File: config.mk
export PLATFORM = ihp-sg13g2
export DESIGN_NAME = ttl_reg_load_arbiter
export DESIGN_NICKNAME = d
export VERILOG_FILES = /design/src/rtl/ttl_reg_load_arb_pkg.sv /design/src/rtl/ttl_reg_load_arb_pick.sv /design/src/rtl/ttl_reg_load_arbiter.sv
export SDC_FILE = /design/constraint.sdc
export NUM_CORES = 1
export LEC_CHECK = 0
export BUFFER_PORTS_ARGS = -buffer_cell sg13g2_buf_2
export CORE_MARGIN = 20
export CORE_UTILIZATION = 51
export CTS_CLUSTER_DIAMETER = 60
export CTS_CLUSTER_SIZE = 8
export DETAILED_ROUTE_END_ITERATION = 8
export PLACE_DENSITY_LB_ADDON = 0.12
export SYNTH_ARGS = -nofsm -noshare
export SYNTH_HDL_FRONTEND = slang
export SYNTH_SLANG_ARGS = --single-unit
File: constraint.sdc
create_clock -name Clk -period 1.7 [get_ports Clk]
set_clock_uncertainty 0.2 [all_clocks]
set_input_delay 0.085 -clock Clk [delete_from_list [all_inputs] [get_ports Clk]]
set_output_delay 0.085 -clock Clk [all_outputs]
set_load 0.01 [all_outputs]
File: src/rtl/ttl_reg_load_arb_pkg.sv
// Shared definitions for the register-bank load arbiter: FSM encoding and the
// width helper used to size select/index fields.
package ttl_reg_load_arb_pkg;

    typedef enum logic [1:0] {
        ST_IDLE   = 2'd0,
        ST_SETUP  = 2'd1,
        ST_STROBE = 2'd2,
        ST_DONE   = 2'd3
    } state_e;

    function automatic int unsigned clog2(input int unsigned n);
        int unsigned r;
        r = 0;
        while ((32'd1 << r) < n) begin
            r++;
        end
        return r;
    endfunction

endpackage

File: src/rtl/ttl_reg_load_arb_pick.sv
// Combinational winner picker: the first active request at or after ptr wins,
// wrapping modulo NREQ. With ptr tied to zero it is plain lowest-index priority.
module ttl_reg_load_arb_pick
    import ttl_reg_load_arb_pkg::*;
#(
    parameter int unsigned NREQ = 4,
    localparam int unsigned IDXW = clog2(NREQ)
) (
    input  logic [NREQ-1:0] req,
    input  logic [IDXW-1:0] ptr,
    output logic            valid,
    output logic [IDXW-1:0] idx
);

    always_comb begin
        logic [IDXW-1:0] cand;
        valid = 1'b0;
        idx   = '0;
        cand  = '0;
        for (int unsigned k = 0; k < NREQ; k++) begin
            cand = IDXW'((32'(ptr) + k) % NREQ);
            if (!valid && req[cand]) begin
                valid = 1'b1;
                idx   = cand;
            end
        end
    end

endmodule

File: src/rtl/ttl_reg_load_arbiter.sv
// Arbitrates byte loads onto a bank of active-low-enable octal registers sharing one bus.
// Define REG_LOAD_ARB_RR_EN for round-robin arbitration; otherwise lowest index wins.
module ttl_reg_load_arbiter
    import ttl_reg_load_arb_pkg::*;
#(
    parameter int unsigned WIDTH = 8,
    parameter int unsigned NREQ  = 4,
    parameter int unsigned NREG  = 4,
    localparam int unsigned SELW = clog2(NREG)
) (
    input  logic                  Clk,
    input  logic                  Reset,
    input  logic [NREQ-1:0]       Req,
    input  logic [NREQ*SELW-1:0]  ReqSel,
    input  logic [NREQ*WIDTH-1:0] ReqData,
    output logic [NREQ-1:0]       Gnt,
    output logic [WIDTH-1:0]      BusD,
    output logic [NREG-1:0]       Enable_bar,
    output logic                  Busy
);

    localparam int unsigned IDXW = clog2(NREQ);

    state_e            state_q, state_d;
    logic [IDXW-1:0]   win_q, win_d;
    logic [SELW-1:0]   sel_q, sel_d;
    logic [WIDTH-1:0]  busd_q, busd_d;
    logic [NREG-1:0]   en_q, en_d;
    logic [NREQ-1:0]   gnt_q, gnt_d;
    logic              busy_q;
    logic              pick_valid;
    logic [IDXW-1:0]   pick_idx;

`ifdef REG_LOAD_ARB_RR_EN
    logic [IDXW-1:0] ptr_q, ptr_d;

    // Pointer advances past the winner at the moment it is latched.
    always_comb begin
        ptr_d = ptr_q;
        if (state_q == ST_IDLE && pick_valid) begin
            ptr_d = (pick_idx == IDXW'(NREQ - 1)) ? '0 : pick_idx + 1'b1;
        end
    end

    always_ff @(posedge Clk or posedge Reset) begin
        if (Reset) begin
            ptr_q <= '0;
        end else begin
            ptr_q <= ptr_d;
        end
    end

    ttl_reg_load_arb_pick #(
        .NREQ (NREQ)
    ) u_pick (
        .req   (Req),
        .ptr   (ptr_q),
        .valid (pick_valid),
        .idx   (pick_idx)
    );
`else
    ttl_reg_load_arb_pick #(
        .NREQ (NREQ)
    ) u_pick (
        .req   (Req),
        .ptr   ('0),
        .valid (pick_valid),
        .idx   (pick_idx)
    );
`endif

    // Outputs are computed for the next state so every output is a flop.
    always_comb begin
        state_d = state_q;
        win_d   = win_q;
        sel_d   = sel_q;
        busd_d  = busd_q;
        en_d    = '1;
        gnt_d   = '0;
        case (state_q)
            ST_IDLE: begin
                if (pick_valid) begin
                    state_d = ST_SETUP;
                    win_d   = pick_idx;
                    sel_d   = ReqSel[pick_idx * SELW +: SELW];
                    busd_d  = ReqData[pick_idx * WIDTH +: WIDTH];
                end
            end
            ST_SETUP: begin
                state_d = ST_STROBE;
                // An out-of-range select matches no register, so nothing strobes.
                for (int r = 0; r < NREG; r++) begin
                    en_d[r] = (sel_q != SELW'(r));
                end
            end
            ST_STROBE: begin
                state_d      = ST_DONE;
                gnt_d[win_q] = 1'b1;
            end
            ST_DONE: begin
                state_d = ST_IDLE;
            end
            default: begin
                state_d = ST_IDLE;
            end
        endcase
    end

    always_ff @(posedge Clk or posedge Reset) begin
        if (Reset) begin
            state_q <= ST_IDLE;
            win_q   <= '0;
            sel_q   <= '0;
            busd_q  <= '0;
            en_q    <= '1;
            gnt_q   <= '0;
            busy_q  <= 1'b0;
        end else begin
            state_q <= state_d;
            win_q   <= win_d;
            sel_q   <= sel_d;
            busd_q  <= busd_d;
            en_q    <= en_d;
            gnt_q   <= gnt_d;
            busy_q  <= (state_d != ST_IDLE);
        end
    end

    assign Gnt        = gnt_q;
    assign BusD       = busd_q;
    assign Enable_bar = en_q;
    assign Busy       = busy_q;

endmodule

==> flow_summary.ini, run 1 <==
[outcome]
status = complete, no violations

[routing]
firstDrtPassIters = 4
routed.top_layer = Metal4
wl_metal2_um = 2810
wl_per_cell_um = 22.9
ant_nets = 0
via_per_inst = 5.32
drc_errors = 0
drtIter0Drc = 75
dr_wl_metal4_um = 119
metal3_length_um = 2460
wl_um = 5380
vias = 1251

[power_and_ir_drop]
powerDensity_nw_per_um2 = 623
ir_worst_vdd_mv = 5.21
power.leakage_nw = 72.8

[run]
cap_violations = 0

[yosys]
syn_avg_cell_area_um2 = 15.5
yosys.area_share.simple = 0.140
synth_nets = 183
muxShareOfSynthArea = 0.00856
synth-warning-count = 1
ys_seq_area_frac = 0.532
netlist_area_um2 = 2120
synth_comb_area_leader = compound AO/OA/AOI/OAI gates
synth_xor_area_frac = 0
synth_cell_types = 19
ys_ff_latch = 23
synthCells = 137
synth_compound_area_frac = 0.204

[timing]
final.min_clock_period_ps = 1680
hold_violations = 0
finalMaxSlewViolations = 0
rsz0062_at_grt = no
fmax_mhz = 596
period_share = 0.986
drv_fanout = 0
tightest_slew_ps = 227
setup-violations-final = 0
slew_headroom = 0.909
whs_ps = 15.9
fin_setup_tns_ps = 0

[global_routing]
grt_max_degree = 9
track_usage = 0.0709
grt_pass1_wl_um = 8220
grt_pass1_vias = 1286
antenna_found_initial = 0
grt_remaining_overflow = 0

[layout]
post-route-util = 0.815
postLayoutCellArea_um2 = 3150
area_delta_synth_final_pct = 48.5
layout.nets = 282
layout-drive-gt1-share = 0.302
diodes = 0

[clock_tree]
clkTransAtPathRegs_ps = 70
clk_latency_ps = 200
cts-root-buf = buf_2
cts_buffers = 5
cts.sinks = 23
cts_tree = done
cts-htree-levels = 2
clockBufferDepth = 2

[floorplan]
num_tap_cells = 0
dieArea_um2 = 10900
pin_count = 63
fp.dieH_um = 104
coreArea_um2 = 3860
initial_core_util = 0.549
fp.dieW_um = 104
rows = 16

[placed_design]
io_buffers = 62
gp_congestion = 0.590
dpl_cell_area_um2 = 2670
hpwlAfterDp_um = 4160

[worst_setup_path]
cp_max_fo = 8
end_kind = flop
cp-start-kind = primary input
worstPathRequired_ps = 1580
crit_arrival_ps = 1560
path_class = in -> reg

[hold_path]
hold_class = in -> reg
## through the flow
stage / worst slack (ps) / std cells / power, mW
finish: 23.3 / 235 / 1.96
global route: 3.51 / 235 / 2.06
CTS: 10.9 / 234 / 1.95
detailed placement: 485 / 203 / 1.60
global placement: 544 / 203 / 1.57
floorplan: 747 / 137 / 1.41
## worst paths after layout
check,slack [ps],cells past startpoint,end,from
max,20,8,sel_q[1]$_DFFE_PP0P_,Req[3]
min,20,4,win_q[1]$_DFFE_PP0P_,Req[2]
max reg2reg,240,6,BusD[5]$_DFFE_PP0P_,state_q[0]$_DFF_PP0_
min reg2reg,80,1,Enable_bar[1]$_DFF_PP1_,sel_q[1]$_DFFE_PP0P_
max in group asynchronous,1120,3,Enable_bar[0]$_DFF_PP1_,Reset
min in group asynchronous,110,3,Enable_bar[2]$_DFF_PP1_,Reset
## layout by cell type (no fill, tap or decap), drive strengths merged, types with 3 or more instances in the layout
| cell | instances |
|---|---|
| o21ai | 12 |
| a21oi | 11 |
| inv | 30 |
| a22oi | 18 |
| nand2 | 14 |
| nor3 | 9 |
| nand2b | 3 |
| nor2 | 3 |
| dlygate4sd3 | 25 |
| nor2b | 3 |
| dfrbpq | 23 |
| buf | 79 |
## area by class of cell
| cell class | instances | area (um2) |
|---|---|---|
| fillers | 149 | 713 |
| multi-input cells | 78 | 746 |
| flip-flops and latches | 23 | 1130 |
| clock buffers | 5 | 45.4 |
| repair buffers | 99 | 1070 |
| clock inverters | 1 | 5.44 |
| inverters | 29 | 158 |
## kinds of logic after synthesis
kind of cell	after synthesis
compound gates	43
buf+inv	36
simple gates	34
flops	23
mux	1
## per-layer routing
layer	global-route usage	vias to the layer above
Metal5	0	-
Metal4	0	0
Metal3	0.113	26
Metal2	0.179	554
Metal1	-	671
## power by group
group | total, mW | internal, mW | switching [mW]
clock | 0.164 | 0.0605 | 0.103
sequential | 1.09 | 1.02 | 0.0704
combinational | 0.704 | 0.395 | 0.309
## timing repair
action                                  in CTS  in global routing
endpoints found under the setup margin       0                  8
endpoints found under the hold margin       14                  0
setup buffers                                0                  1
hold buffers                                25                  0
resized for setup                            0                  3
## registers in the layout, indices dropped and copies added (netlist names)
signal      cells
win_q           2
BusD            8
Enable_bar      4
sel_q           2
Gnt             4
state_q         2
Busy            1
## Yosys cell counts
| library cell | count | area share |
|---|---|---|
| buf_8 | 2 | 0.022 |
| nand2_1 | 14 | 0.048 |
| nor3_1 | 9 | 0.039 |
| nand2b_1 | 2 | 0.0086 |
| dfrbpq_1 | 23 | 0.53 |
| inv_1 | 29 | 0.075 |
| a22oi_1 | 18 | 0.092 |
| buf_2 | 3 | 0.013 |
| nor2b_1 | 3 | 0.013 |
| o21ai_1 | 12 | 0.051 |
| nor4_2 | 1 | 0.010 |
| or2_1 | 1 | 0.0043 |
| buf_1 | 2 | 0.0069 |
| nor2_1 | 3 | 0.010 |
| a21o_1 | 1 | 0.0060 |
| mux2_1 | 1 | 0.0086 |
| nand2b_2 | 1 | 0.0069 |
| a21oi_1 | 11 | 0.047 |
| a221oi_1 | 1 | 0.0069 |
## worst max-delay path, cell delays in order
cell	delay, ps
buf_2	60
dlygate4sd3_1	390
or2_1	120
o21ai_1	170
buf_4	170
a21oi_1	80
a22oi_1	90
dlygate4sd3_1	390
Note: power is estimated with default switching activity, not from simulation.
==> inputs of run 2 (changes only) <==
Settings changed: ABC_AREA from default to 1, CORE_UTILIZATION 51 to 55, SYNTH_HIERARCHICAL from default to 1.
==> run 2 against run 1 <==
Effect of this change: maximum frequency rose by 1.3%; register-to-register slack got worse by 40 ps; final cell count rose by 43%; critical path depth rose by 7; highest routed layer unchanged.
==> flow_summary.ini, run 2 <==
[outcome]
status = complete, no violations

[timing]
fin_setup_tns_ps = 0
slew_headroom = 0.917
fmax_mhz = 604
hold_violations = 0
whs_ps = 21.0
period_share = 0.973
tightest_slew_ps = 209
finalMaxSlewViolations = 0
setup_slack_ps = 45.3
setup-violations-final = 0
drv_fanout = 0
rsz0062_at_grt = yes
final.min_clock_period_ps = 1650

[global_routing]
grt_max_degree = 11
track_usage = 0.0714
grt_pass1_wl_um = 9770
grt_remaining_overflow = 0
grt_pass1_vias = 1617
antenna_found_initial = 0

[placed_design]
io_buffers = 62
place_ws_ps = 173
gp_congestion = 0.559
hpwlAfterDp_um = 4750
dpl_cell_area_um2 = 3400
dp.cells = 300

[yosys]
yosys-top-cells-area = dfrbpq_1 (40%), nand2_1 (18%), nand3_1 (6.2%)
ys_seq_area_frac = 0.404
synth.most_common_cell = nand2_1
netlist_area_um2 = 2790
synth_cell_types = 24
syn_avg_cell_area_um2 = 12.5
synth_area_leader_cell = dfrbpq_1
synth-warning-count = 4
synth_commonest_cells = nand2_1 (69), inv_1 (29), dfrbpq_1 (23), nand3_1 (19), nor2_1 (19)
yosysTopAreaCellShare = 0.404
synth_flop_cell = dfrbpq_1
synthCells = 223
ys_ff_latch = 23

[floorplan]
pin_count = 63
num_tap_cells = 0
coreArea_um2 = 4830
dieArea_um2 = 12400
rows = 18
fp.dieH_um = 111
initial_core_util = 0.578
fp.dieW_um = 111

[power_and_ir_drop]
p_seq_frac = 0.533
p_int_mw = 1.52
swShare = 0.273
ir_worst_vdd_mv = 6.44
switchingPower_mw = 0.571
powerDensity_nw_per_um2 = 534
power_frac_comb = 0.361
power_mw = 2.09
p_clk_frac = 0.105
power.leakage_nw = 85.5

[routing]
routed.top_layer = Metal4
drc_errors = 0
wl_metal2_um = 3570
wl_per_cell_um = 18.7
wl_um = 6310
metal3_length_um = 2520
via_per_inst = 4.91
drtIter0Drc = 73
ant_nets = 0
vias = 1655
dr_wl_metal4_um = 216
firstDrtPassIters = 4

[clock_tree]
clockBufferDepth = 2
cts_tree = done
clk_latency_ps = 190
cts.sinks = 23
cts_buffers = 5
cts-htree-levels = 2
cts-root-buf = buf_4
clkTransAtPathRegs_ps = 40

[layout]
fin_cells = 337
layout_commonest_cell = nand2_1
layout_common_cells = nand2_1 (67), buf_2 (64), inv_1 (30)
layout-drive-gt1-share = 0.273
postLayoutCellArea_um2 = 3920
fillCellCount = 217
post-route-util = 0.811
seqCellArea_um2 = 1130
layout.nets = 384
area_delta_synth_final_pct = 40.4
largest_reg_flops = 8
diodes = 0
multiInputGateArea_um2 = 1370

[worst_setup_path]
worstPathCellList = buf_2, nand2_2, nand2_2, nor2_2, nand2_2, nand2_2, nand2_2, a21oi_2, buf_8, buf_1, nor2_1, nor2_1, nand3_1, nand3_1, dlygate4sd3_1
cp-start-kind = primary input
crit_arrival_ps = 1530
crit_top_cell = nand2_2
cpMaxStageDelayCell = dlygate4sd3_1
cpPeakStageDelay_ps = 370
cp_max_fo = 7
worstPathRequired_ps = 1570
path_class = in -> reg
end_kind = flop

[run]
cap_violations = 0

[hold_path]
hold_class = in -> reg
==> run 2: changes by cell type in the layout (fill, tap and decap cells not counted), sizes merged, moves of 2 or more <==
cell / before / now
o21ai: 12 / 7
a22oi: 18 / 1
nor2: 3 / 25
buf: 79 / 92
tielo: 0 / 7
nand2b: 3 / 14
dlygate4sd3: 25 / 21
a21oi: 11 / 2
inv: 30 / 32
nand2: 14 / 79
nand3: 0 / 19
==> run 2: layout make-up <==
class	count	share of cell area
tie cells	7	0.0130
repair buffers	108	0.284
clock inverters	1	0.00139
inverters	31	0.0468
flip-flops and latches	23	0.287
clock buffers	5	0.0185
multi-input cells	162	0.349
==> run 2: kinds of logic (layout without fill, tap and decap cells) <==
group                  count (synthesis)  in the layout  share of synthesized area
AND/OR/NAND/NOR                      150            150                      0.441
XOR/XNOR                               2              2                     0.0104
other                                  1              7                    0.00260
AO/OA/AOI/OAI                         10             10                     0.0351
buffers and inverters                 37            145                      0.107
flip-flops                            23             23                      0.404
==> run 2: what timing repair did <==
action                                  4_1_cts  5_1_grt
gates resized for setup                       0        6
endpoints found under the setup margin        0        6
hold buffers                                 21        0
setup buffers                                 0       10
endpoints found under the hold margin         8        0
==> run 2: final timing paths <==
path,start,to,slack (ps),cells after the start
setup reg to reg,state_q[0]$_DFF_PP0_,sel_q[0]$_DFFE_PP0P_,200,7
hold / removal,ReqData[1],BusD[1]$_DFFE_PP0P_,20,7
setup / recovery,Req[2],sel_q[0]$_DFFE_PP0P_,50,15
max in group asynchronous,Reset,Enable_bar[2]$_DFF_PP1_,500,5
hold reg to reg,win_q[1]$_DFFE_PP0P_,Gnt[0]$_DFF_PP0_,90,1
min in group asynchronous,Reset,sel_q[1]$_DFFE_PP0P_,330,3
==> run 2: power groups by stage <==
stage          sequential, mW  combinational [mW]  clock (mW)
3_5_place_dp             1.12               0.636           0
2_1_floorplan            1.13               0.385           0
6_report                 1.12               0.756       0.220
3_3_place_gp             1.12               0.619           0
5_1_grt                  1.13               0.836       0.247
4_1_cts                  1.11               0.723       0.227
==> run 2: metal layers <==
metal	vias to the layer above	GRT usage
Metal4	0	0.00197
Metal1	921	-
Metal5	-	0
Metal2	687	0.193
Metal3	47	0.103
==> run 2: worst max-delay path: cells and delay by family <==
kind | cells | cell delay, ps
buffers and inverters | 4 | 650
AND/OR/NAND/NOR | 10 | 640
AO/OA/AOI/OAI | 1 | 160
==> inputs of run 3 (changes only) <==
==> constraint.sdc (replaced) <==
create_clock -name Clk -period 1.7 [get_ports Clk]
set_clock_uncertainty 0.2 [all_clocks]
set_input_delay 0.17 -clock Clk [delete_from_list [all_inputs] [get_ports Clk]]
set_output_delay 0.17 -clock Clk [all_outputs]
set_load 0.02 [all_outputs]
==> run 3 against run 2 <==
Effect of this change: core utilization down 8.7 points; wire length shrank 12%; clock power is essentially flat.
==> flow_summary.ini, run 3 (synthesized netlist as in run 2, its figures left out) <==
[outcome]
status = complete, no violations

[floorplan]
pin_count = 63
rows = 18
initial_core_util = 0.578
dieArea_um2 = 12400
fp.dieW_um = 111
fp.dieH_um = 111
coreArea_um2 = 4830
num_tap_cells = 0

[worst_setup_path]
crit_top_cell = nand2_2
crit_arrival_ps = 1230
cp-start-kind = primary input
path_class = in -> reg
cpMaxStageDelayCell = buf_4
reg2reg_from = state_q[1]$_DFF_PP0_
worstPathRequired_ps = 1570
cp_max_fo = 8
r2r_end = BusD[5]$_DFFE_PP0P_
cpPeakStageDelay_ps = 150
worstPathCellList = buf_2, nand2_2, nand2_2, nor2_2, nand2_2, nand2_2, nand2_2, a21oi_2, buf_4, buf_1, nor2_1, nor2_1, nand3_1, nand3_1
end_kind = flop
r2r_setup_slack_ps = 640
reg2regPathDepth = 6

[routing]
firstDrtPassIters = 4
drtIter0Drc = 39
vias = 1459
drc_errors = 0
wl_um = 5550
via_per_inst = 4.77
wl_per_cell_um = 18.1
ant_nets = 0

[global_routing]
antenna_found_initial = 0
grt_remaining_overflow = 0
track_usage = 0.0651
grt_pass1_vias = 1460
grt_max_degree = 11
grt_pass1_wl_um = 8990

[power_and_ir_drop]
p_int_mw = 1.43
p_seq_frac = 0.549
switchingPower_mw = 0.598
power_mw = 2.03
swShare = 0.295
p_clk_frac = 0.107
power.leakage_nw = 97.2
powerDensity_nw_per_um2 = 581
power_frac_comb = 0.344
ir_worst_vdd_mv = 4.61

[clock_tree]
cts_resized = 0
cts.sinks = 23
clkTransAtPathRegs_ps = 40
cts_hold_buffers = 0
cts_setup_buffers = 0
cts_buffers = 5
cts_tree = done
clk_latency_ps = 190
cts-root-buf = buf_4
clockBufferDepth = 2
cts-htree-levels = 2

[layout]
multiInputGateArea_um2 = 1360
layout_commonest_cell = nand2_1
seqCellArea_um2 = 1130
area_delta_synth_final_pct = 25.2
largest_reg_flops = 8
layout.nets = 353
layout_common_cells = nand2_1 (69), buf_2 (64), inv_1 (30)
layout-drive-gt1-share = 0.294
diodes = 0
fillCellCount = 268

[hold_path]
hold_class = in -> async

[timing]
finalMaxSlewViolations = 0
period_share = 0.801
hold_violations = 0
tightest_slew_ps = 210
fmax_mhz = 734
fin_setup_tns_ps = 0
rsz0062_at_grt = no
setup-violations-final = 0
drv_fanout = 0
final.min_clock_period_ps = 1360
slew_headroom = 0.916

[run]
cap_violations = 0

[placed_design]
io_buffers = 62
hpwlAfterDp_um = 4670
gp_congestion = 0.561
[run 3: cell types whose count changed in the layout (fill, tap and decap cells not counted)]
| cell | change |
|---|---|
| nand2_2 | -2 |
| nand2_1 | +2 |
| buf_1 | -10 |
| dlygate4sd3_1 | -21 |
[run 3: how the worst max path moves through the flow]
| stage | startpoint | to | cells after the start | slack (ps) |
|---|---|---|---|---|
| global placement | Req[1] | BusD[4]$_DFFE_PP0P_ | 16 | 180 |
| detailed placement | Req[0] | BusD[4]$_DFFE_PP0P_ | 15 | 150 |
| finish | Req[2] | BusD[5]$_DFFE_PP0P_ | 14 | 340 |
| floorplan | Req[0] | BusD[1]$_DFFE_PP0P_ | 11 | 400 |
| CTS | Req[0] | BusD[5]$_DFFE_PP0P_ | 14 | 350 |
| global route | Req[0] | BusD[4]$_DFFE_PP0P_ | 15 | 210 |
[run 3: power groups by stage]
| stage | combinational [mW] | sequential [mW] | clock (mW) |
|---|---|---|---|
| after floorplan | 0.394 | 1.18 | 0 |
| after detailed placement | 0.699 | 1.13 | 0 |
| after CTS | 0.706 | 1.12 | 0.225 |
| after global routing | 0.785 | 1.13 | 0.246 |
| after global placement | 0.680 | 1.12 | 0 |
| final | 0.699 | 1.12 | 0.217 |
[run 3: layout make-up]
class	count	share of cell area
Multi-Input combinational cell	162	0.389
Sequential cell	23	0.322
Timing Repair Buffer	77	0.200
Inverter	31	0.0524
Clock buffer	5	0.0208
Tie cell	7	0.0145
Clock inverter	1	0.00156
[run 3: routing by layer]
layer	vias to the layer above	routed length, um	global-route usage
Metal5	-	0	0
Metal2	586	3140	0.171
Metal3	17	2330	0.0990
Metal4	0	68	0
Metal1	856	-	-
[run 3: critical path, delay by kind of cell]
kind	cells	cell delay, ps
AO/OA/AOI/OAI	1	130
buffers and inverters	3	310
AND/OR/NAND/NOR	10	600
[run 3: through the flow]
step / instances / worst slack, ps / util / area, um2 / hold slack (ps)
6_report: 306 / 338 / 0.723 / 3500 / 38.8
2_1_floorplan: 229 / 401 / - / 2840 / 49.6
4_1_cts: 306 / 348 / 0.723 / 3500 / 36.6
3_5_place_dp: 300 / 154 / 0.707 / 3420 / 65.6
5_1_grt: 306 / 211 / 0.723 / 3500 / 46.4
3_3_place_gp: 300 / 179 / 0.707 / 3420 / 58.9
